## config.mk

```make
export PLATFORM = asap7
export DESIGN_NAME = freq_step_selector
export DESIGN_NICKNAME = d
export VERILOG_FILES = /design/src/rtl/freq_step_selector.sv
export SDC_FILE = /design/constraint.sdc
export NUM_CORES = 1
export LEC_CHECK = 0
export BUFFER_PORTS_ARGS = -buffer_cell BUFx2_ASAP7_75t_R
export CAP_MARGIN = 20
export CORE_MARGIN = 1.2
export CORE_UTILIZATION = 54
export CORNER = BC
export DETAILED_ROUTE_END_ITERATION = 10
export HOLD_SLACK_MARGIN = 8.0
export PLACE_DENSITY = 0.74
export SETUP_SLACK_MARGIN = 40.0
export SYNTH_ARGS = -nofsm -noshare
export SYNTH_HDL_FRONTEND = slang
export SYNTH_SLANG_ARGS = --single-unit
```

## constraint.sdc

```tcl
# times in ps, capacitances in fF
create_clock -name clk -period 670 [get_ports clk]
set_input_delay 100.5 -clock clk [delete_from_list [all_inputs] [get_ports clk]]
set_output_delay 100.5 -clock clk [all_outputs]
set_load 1 [all_outputs]
```

## src/rtl/freq_step_selector.sv

```systemverilog
// freq_step_selector: debounced plus/minus buttons with auto-repeat drive a saturating decade-step setpoint
module freq_step_selector #(
    parameter int WIDTH   = 16,
    parameter int NDIG    = 4,
    parameter int MIN_F   = 1,
    parameter int MAX_F   = 9999,
    parameter int RST_F   = 1,
    parameter int DEB_CYC = 16,
    parameter int REP_DLY = 2_000_000,
    parameter int REP_PER = 500_000
) (
    input  logic             clk,
    input  logic             reset,
    input  logic [NDIG-1:0]  sw,
    input  logic             pshbtn_pl,
    input  logic             pshbtn_mi,
    output logic [WIDTH-1:0] frecv_sel,
    output logic             q_modif,
    output logic             lim_hit
);
    localparam int DW = $clog2(DEB_CYC);
    localparam int RM = REP_DLY > REP_PER ? REP_DLY : REP_PER;
    localparam int CW = RM > 1 ? $clog2(RM) : 1;
    localparam logic [1:0] IDLE   = 2'd0;
    localparam logic [1:0] DELAY  = 2'd1;
    localparam logic [1:0] REPEAT = 2'd2;
    localparam logic [WIDTH:0] MINW = (WIDTH+1)'(MIN_F);
    localparam logic [WIDTH:0] MAXW = (WIDTH+1)'(MAX_F);

    logic [1:0]    raw, s1, s2, deb, deb_q, rise;
    logic [DW-1:0] dcnt [2];
    logic [1:0]    state;
    logic [CW-1:0] rcnt;
    logic          dir;
    logic          ev;
    logic [WIDTH:0] step, p, fw, nv;
    logic          up_hit, dn_hit, hit;

    assign raw  = {pshbtn_mi, pshbtn_pl};
    assign rise = deb & ~deb_q;
    assign fw   = {1'b0, frecv_sel};

    // Synchronise each button and accept a level change only after DEB_CYC stable samples
    always_ff @(posedge clk or posedge reset) begin
        if (reset) begin
            s1    <= '0;
            s2    <= '0;
            deb   <= '0;
            deb_q <= '0;
            for (int i = 0; i < 2; i++) dcnt[i] <= '0;
        end else begin
            s1    <= raw;
            s2    <= s1;
            deb_q <= deb;
            for (int i = 0; i < 2; i++) begin
                if (s2[i] == deb[i]) begin
                    dcnt[i] <= '0;
                end else if (dcnt[i] == DW'(DEB_CYC-1)) begin
                    deb[i]  <= s2[i];
                    dcnt[i] <= '0;
                end else begin
                    dcnt[i] <= dcnt[i] + DW'(1);
                end
            end
        end
    end

    // Repeat FSM: one event per fresh single-button press, then after REP_DLY, then every REP_PER
    always_ff @(posedge clk or posedge reset) begin
        if (reset) begin
            state <= IDLE;
            rcnt  <= '0;
            dir   <= 1'b0;
            ev    <= 1'b0;
        end else begin
            ev <= 1'b0;
            if (state == IDLE) begin
                if ((rise[0] && !deb[1]) || (rise[1] && !deb[0])) begin
                    state <= DELAY;
                    dir   <= rise[1];
                    ev    <= 1'b1;
                    rcnt  <= CW'(REP_DLY-1);
                end
            end else if (!deb[dir] || deb[~dir]) begin
                state <= IDLE;
            end else if (rcnt == '0) begin
                state <= REPEAT;
                ev    <= 1'b1;
                rcnt  <= CW'(REP_PER-1);
            end else begin
                rcnt <= rcnt - CW'(1);
            end
        end
    end

    // Step is 10^k for the highest set switch; later iterations override earlier ones
    always_comb begin
        step = '0;
        p    = (WIDTH+1)'(1);
        for (int k = 0; k < NDIG; k++) begin
            if (sw[k]) step = p;
            p = p * (WIDTH+1)'(10);
        end
    end

    // Saturating add/subtract in one extra bit so the bound test cannot wrap
    always_comb begin
        up_hit = fw + step > MAXW;
        dn_hit = fw < MINW + step;
        hit    = dir ? dn_hit : up_hit;
        nv     = dir ? (dn_hit ? MINW : fw - step) : (up_hit ? MAXW : fw + step);
    end

    // Commit the new setpoint and raise the one-cycle change and limit pulses
    always_ff @(posedge clk or posedge reset) begin
        if (reset) begin
            frecv_sel <= WIDTH'(RST_F);
            q_modif   <= 1'b0;
            lim_hit   <= 1'b0;
        end else begin
            q_modif <= ev && (|sw) && (nv != fw);
            lim_hit <= ev && (|sw) && hit;
            if (ev && (|sw)) frecv_sel <= nv[WIDTH-1:0];
        end
    end
endmodule

```

==> results of run 1 <==
synth_stat cells (2+ instances only):
library cell,number,share of area
AND4x1,14,0.021
AO22x1,5,0.0097
AOI211x1,5,0.013
AO32x1,4,0.0069
AO21x1,31,0.040
OR2x2,11,0.014
XNOR2x2,29,0.069
OA22x2,3,0.0065
BUFx6f,3,0.0065
NOR2x1,11,0.014
OA31x2,2,0.0065
OA211x2,9,0.016
AND3x1,22,0.029
AND2x2,27,0.035
AOI22x1,6,0.013
OAI21x1,13,0.022
AND5x1,5,0.0087
INVx1,64,0.042
MAJx2,5,0.0097
NAND2x1,31,0.040
OA21x2,31,0.047
OR3x1,30,0.039
AO221x1,12,0.026
BUFx2,23,0.025
DFFASRHQNx1,59,0.33
OR4x1,10,0.015
NAND3x1,4,0.0095
XOR2x2,8,0.019
AOI221x1,4,0.012
AOI21x1,14,0.024
FAx1,4,0.012
OAI22x1,3,0.0065
sequential cells by signal, summed over array words and instances (netlist names):
signal	count
s1	2
lim_hit	1
ev	1
deb	2
frecv_sel	16
dcnt	8
deb_q	2
state	2
s2	2
rcnt	21
dir	1
q_modif	1
power by group through the flow:
stage	Combinational [mW]	Sequential, mW	Clock, mW
final	0.113	0.106	0.0980
after global routing	0.118	0.106	0.104
after CTS	0.112	0.106	0.0997
after detailed placement	0.112	0.108	0
after global placement	0.111	0.108	0
after floorplan	0.104	0.104	0
metal layers:
metal,GRT usage,vias up,wire (um)
M1,-,1852,-
M2,0.2032,2770,471
M3,0.1890,286,695
M4,0.02514,41,129
M5,0.02847,0,37
M6,0,0,0
M7,0,-,0
worst max-delay path by stage:
stage	slack, ps	from	depth (start not counted)	to
3_5_place_dp	86	sw[2]	21	q_modif
4_1_cts	135	sw[2]	21	q_modif
2_1_floorplan	110	sw[3]	22	q_modif
5_1_grt	121	sw[2]	21	q_modif
6_report	126	sw[2]	21	q_modif
3_3_place_gp	94	sw[2]	21	q_modif
kinds of logic (layout without fill, tap and decap cells):
logic type | Yosys count | in the layout | synth area share
adder cells (fa/ha/maj) | 9 | 9 | 0.02184
flip-flops | 59 | 59 | 0.3317
other | 1 | 59 | 0.0006488
buffers and inverters | 92 | 108 | 0.07504
AO/OA/AOI/OAI | 144 | 144 | 0.2545
XOR/XNOR | 37 | 37 | 0.08802
AND/OR/NAND/NOR | 166 | 166 | 0.2282
placed cells by master, fill, tap and decap left out, types with 5 or more instances in the layout:
cell type	synthesis	layout
OR3x1	30	30
DFFASRHQNx1	59	59
AOI211x1	5	5
XNOR2x2	29	29
INVx1	64	63
AO21x1	31	31
OAI21x1	13	13
NAND2x1	31	31
AND5x1	5	5
MAJx2	5	5
AO22x1	5	5
OR2x2	11	11
OA211x2	9	9
AOI21x1	14	14
AND4x1	14	14
TIEHIx1	1	59
BUFx2	23	25
AND2x2	27	27
BUFx4	0	9
AOI22x1	6	6
NOR2x1	11	11
AO221x1	12	12
XOR2x2	8	8
AND3x1	22	22
OA21x2	31	31
OR4x1	10	10
metrics by stage:
step           instances  worst slack (ps)  utilization  area, um^2
2_1_floorplan        566             110.3            -       69.95
3_3_place_gp         646             93.63       0.6001       72.10
3_5_place_dp         646             86.03       0.6001       72.10
4_1_cts              662             134.5       0.6132       73.67
5_1_grt              662             121.3       0.6132       73.67
6_report             662             126.2       0.6132       73.67
final cells by class:
| class | count | area [um^2] |
|---|---|---|
| clock inverters | 6 | 0.4811 |
| tie cells | 59 | 2.581 |
| flip-flops and latches | 59 | 22.37 |
| multi-input cells | 356 | 39.95 |
| fillers | 658 | 46.47 |
| repair buffers | 26 | 1.910 |
| well taps | 80 | 2.333 |
| inverters | 66 | 2.960 |
| clock buffers | 10 | 1.094 |
==> run summary, run 1 <==
# resized after CTS -> 0
Count of final hold-check violations -> 0
Worst min path class -> reg2reg
Tcrit/Tclk final -> 0.8116
Part of the power in registers -> 0.334
Most frequent CP cell -> OR4x1
H-tree depth -> 3
Clock slew at reported path FFs -> 16 ps
Post-Syn Area -> 67.42 um^2
R2r worst-path depth -> 16
Reg-to-Reg End -> q_modif
IO Pins -> 26
Setup violations, final -> 0
Synth Instances -> 508
Num Clock Sinks -> 59
Area growth syn-to-layout -> 9.277%
P_sw -> 124.7 uW
Peak Freq -> 1839 MHz
Layout cell share with drive strength beyond 1 -> 0.2955
Mean Syn Cell Area -> 0.1327 um^2
Final Skew -> 3.093 ps
Crit Path Class -> in2reg
Total of max-cap violations -> 0
Die ar. -> 184.2 um^2
Crit-path max FO -> 14
Crit. End Element -> register
Antenna diodes -> 0
Initial DRC Count -> 144
Core footprint -> 120.1 um^2
Worst-Skew Late Latency -> 47 ps
RePlAce Congestion -> 0.5886
Total gr overflow -> 0
Setup TNS -> 0 ps
Hold Path Sink -> s2[1]
Worst hold margin -> 31.28 ps
Slew Viols, Final -> 0
Routed WL -> 1335 um
Via Count -> 4949
Yosys cell types -> 38
Slew HR -> 0.3984
Drt first pass iters -> 4
Worst-Margin Slew -> 192.5 ps
Power Dens Cells -> 4296 nW/um^2
Maximum VDD drop -> 1993 uV
Comb pwr share -> 0.356
Die X -> 13.57 um
Root Driver -> BUFx4
Hold Path Stages -> 1
Status -> completed
Fin crit period -> 543.8 ps
Design Power -> 316.5 uW
Wire length per cell -> 2.017 um
R2R Setup Slk -> 217 ps
Sw frac -> 0.3939
CTS tree -> built
Crit path largest cell delay -> 29 ps
Critical Path Start Type -> input pin
Top_reg_cell synth -> DFFASRHQNx1
# Post-CTS Setup Buffers -> 0
CP top delay family -> simple AND/OR/NAND/NOR gates
Final net count -> 589
Largest net degree at the start of global routing -> 60
Post-synth ARST share -> 1.000
Sequential area share after synthesis -> 0.3317
Die Span Y -> 13.57 um
Internal power -> 191.8 uW
Mean number of vias per cell -> 7.476
Vias in the first global route -> 4539
Clock power frac -> 0.310
Flops & latches, synth -> 59
Yosys warns -> 1
Leak -> 41.63 nW
Critical-path cell list -> BUFx2 > OR2x2 > INVx2 > NAND2x1 > INVx1 > FAx1 > MAJx2 > AO21x1 > FAx1 > MAJx2 > OA22x2 > AO22x1 > AND2x2 > AND3x1 > OA21x2 > AO221x1 > OR4x1 > AO21x1 > OR4x1 > OR4x1 > OA31x2
Unrepaired setup endpoints after global routing -> false
Starting density of the core -> 0.5612
Worst r2r src -> frecv_sel[2]
Slowest stage cell, crit path -> FAx1
Hold_buf cts -> 0
Rows -> 40
HPWL after detailed placement -> 987.4 um
Worst Path Required -> 712 ps
First-pass GRT wire length -> 2151 um
Buf+Inv Stages, Crit Path -> 3
Clock Tree Buf Depth -> 2
CP arrival -> 586 ps
HP Start -> s1[1]
Global Route Usage Sum -> 0.09124
Cts bufs inserted -> 9
Residual DRC -> 0
IO Port Bufs -> 25
Final ANT Viol Nets -> 0
No activity file was read; power rests on OpenSTA's default activity.
==> inputs of run 2 (changes only) <==
- PLACE_DENSITY: 0.74 -> 0.76
- clock period: 670 -> 490 ps (I/O delays scaled with it)
==> run 2 against run 1 <==
- routed wire length rose by 0.75%
- non-clock buffer count grew 11
- flip-flop and latch count unchanged
- cell area grew 2.7%
- first-iteration DRC count down 2.8%
- critical path depth unchanged
- largest power group is now the clock network
==> run summary, run 2 (synthesis results as in run 1) <==
Count of final hold-check violations -> 0 (unchanged)
Routed WL -> 1345 um (+0.75%)
# resized after CTS -> 0 (unchanged)
Crit. End Element -> register
Clock Tree Buf Depth -> 2 (unchanged)
Critical Path Start Type -> input pin
Slowest stage cell, crit path -> MAJx2
Crit path largest cell delay -> 29 ps (about the same)
Worst-Margin Slew -> 194.8 ps (+2.311 ps)
RePlAce Congestion -> 0.5948 (+1.1%)
Area growth syn-to-layout -> 12.22%
Top reg by flops -> rcnt
Slew HR -> 0.3911 (-0.007224)
M4 wire len -> 144 um (+12%)
Die X -> 13.57 um (unchanged)
Status -> completed
Design Power -> 480.2 uW (+52%)
Reg-to-Reg End -> q_modif
Filler cells -> 625 (-5.0%)
Hold Path Sink -> s1[1]
Final ANT Viol Nets -> 0 (unchanged)
CP top delay family -> simple AND/OR/NAND/NOR gates
Fin crit period -> 443.7 ps
Residual DRC -> 0 (unchanged)
Rows -> 40 (unchanged)
Crit-path max FO -> 6 (-8)
Commonest non-fill, non-tap cell in the layout -> INVx1
Total of max-cap violations -> 0 (unchanged)
Hold_buf cts -> 0 (unchanged)
Starting density of the core -> 0.5612 (unchanged)
IO Pins -> 26 (unchanged)
Setup TNS -> 0 ps (unchanged)
HP Start -> pshbtn_mi
Max reg flops -> 21 (unchanged)
Most frequent CP cell -> OR4x1
R2R Setup Slk -> 64 ps (-153 ps)
Root Driver -> BUFx4
CP arrival -> 485 ps (-101 ps)
Cts bufs inserted -> 9 (unchanged)
Via Count -> 5043 (+1.9%)
# Post-CTS Setup Buffers -> 0 (unchanged)
Tcrit/Tclk final -> 0.9056
Largest net degree at the start of global routing -> 60 (unchanged)
Setup violations, final -> 0 (unchanged)
Most frequent cells in the layout -> 62 x INVx1, 59 x DFFASRHQNx1, 59 x TIEHIx1, 31 x OA21x2
Final net count -> 600 (+1.9%)
Num Clock Sinks -> 59 (unchanged)
R2r worst-path depth -> 17 (+1)
Leak -> 43.96 nW (+5.6%)
CTS tree -> built
Buf+Inv Stages, Crit Path -> 3 (unchanged)
Mean number of vias per cell -> 7.493 (+0.23%)
Worst Path Required -> 531 ps (-181 ps)
HPWL after detailed placement -> 988.2 um (about the same)
Critical-path cell list -> BUFx2 > OR2x6 > INVx4 > NAND2x2 > INVx2 > FAx1 > MAJx2 > AO21x2 > FAx1 > MAJx2 > OA22x2 > AO22x2 > AND2x4 > AND3x4 > OA21x2 > AO221x1 > OR4x1 > AO21x1 > OR4x1 > OR4x1 > OA31x2
Biggest regs -> rcnt: 21 flops, frecv_sel: 16 flops, dcnt: 8 flops
WL M3 -> 698 um (+0.43%)
Core footprint -> 120.1 um^2 (unchanged)
Dpl cells -> 657 (+1.7%)
Layout cell share with drive strength beyond 1 -> 0.3170 (+0.02150)
M2 wire length -> 470 um (-0.21%)
Global Route Usage Sum -> 0.09123 (about the same)
Total gr overflow -> 0 (unchanged)
H-tree depth -> 3 (unchanged)
Die ar. -> 184.2 um^2 (unchanged)
Worst-Skew Late Latency -> 46 ps (about the same)
Maximum VDD drop -> 2306 uV (+16%)
Worst r2r src -> frecv_sel[0]
Vias in the first global route -> 4490 (-1.1%)
Final Skew -> 3.128 ps (+0.03498 ps)
Die Span Y -> 13.57 um (unchanged)
Wire length per cell -> 1.999 um (-0.90%)
Peak Freq -> 2254 MHz
Initial DRC Count -> 140 (-2.8%)
Worst min path class -> in2reg
Power Dens Cells -> 6348 nW/um^2 (+48%)
Finished Layout Cells -> 673 (+1.7%)
IO Port Bufs -> 25 (unchanged)
Crit Path Class -> in2reg
Clock slew at reported path FFs -> 17 ps (about the same)
Hold Path Stages -> 1 (unchanged)
Drt first pass iters -> 4 (unchanged)
Slew Viols, Final -> 0 (unchanged)
Antenna diodes -> 0 (unchanged)
First-pass GRT wire length -> 2180 um (+1.3%)
Unrepaired setup endpoints after global routing -> false
[run 2: changes by cell type in the layout (fill, tap and decap cells not counted), moves of 2 or more]
cell	previous run	this run
INVx3	3	0
INVx5	0	2
BUFx12	0	4
BUFx3	1	11
[run 2: layer usage]
metal / up-vias / track usage / share of wire
M1: 1874 / - / -
M2: 2770 / 0.2122 / 0.35
M3: 362 / 0.1889 / 0.52
M4: 37 / 0.02055 / 0.11
M5: 0 / 0.02350 / 0.023
M6: 0 / 0 / 0
M7: - / 0 / 0
[run 2: worst max-delay path by stage]
stage               startpoint       to  slack (ps)  depth (start not counted)
floorplan                sw[3]  q_modif           4                         21
global placement         sw[3]  q_modif           8                         21
detailed placement       sw[3]  q_modif           5                         21
CTS                      sw[3]  q_modif          52                         21
global route             sw[3]  q_modif          40                         21
finish                   sw[3]  q_modif          46                         21
[run 2: area by class of cell]
| cell class | count | area, um^2 | share of cell area |
|---|---|---|---|
| repair buffers | 37 | 2.931 | 0.03874 |
| clock buffers | 13 | 1.852 | 0.02447 |
| tie cells | 59 | 2.581 | 0.03411 |
| multi-input cells | 356 | 40.30 | 0.5327 |
| flip-flops and latches | 59 | 22.37 | 0.2956 |
| inverters | 66 | 3.003 | 0.03970 |
| well taps | 80 | 2.333 | 0.03083 |
| clock inverters | 3 | 0.2916 | 0.003854 |
[run 2: through the flow]
| stage | util | worst slack [ps] | hold slack, ps | cell area, um^2 |
|---|---|---|---|---|
| 3_5_place_dp | 0.6119 | 5.004 | 31.22 | 73.51 |
| 3_3_place_gp | 0.6119 | 8.293 | 31.24 | 73.51 |
| 2_1_floorplan | - | 4.468 | 30.83 | 70.65 |
| 4_1_cts | 0.6297 | 51.94 | 23.06 | 75.66 |
| 5_1_grt | 0.6297 | 40.12 | 21.03 | 75.66 |
| 6_report | 0.6297 | 46.27 | 24.30 | 75.66 |
[run 2: report_power, final]
part           internal, mW  switching [mW]
sequential            0.128          0.0154
combinational        0.0778          0.0816
clock                 0.103          0.0743
total                 0.309           0.171
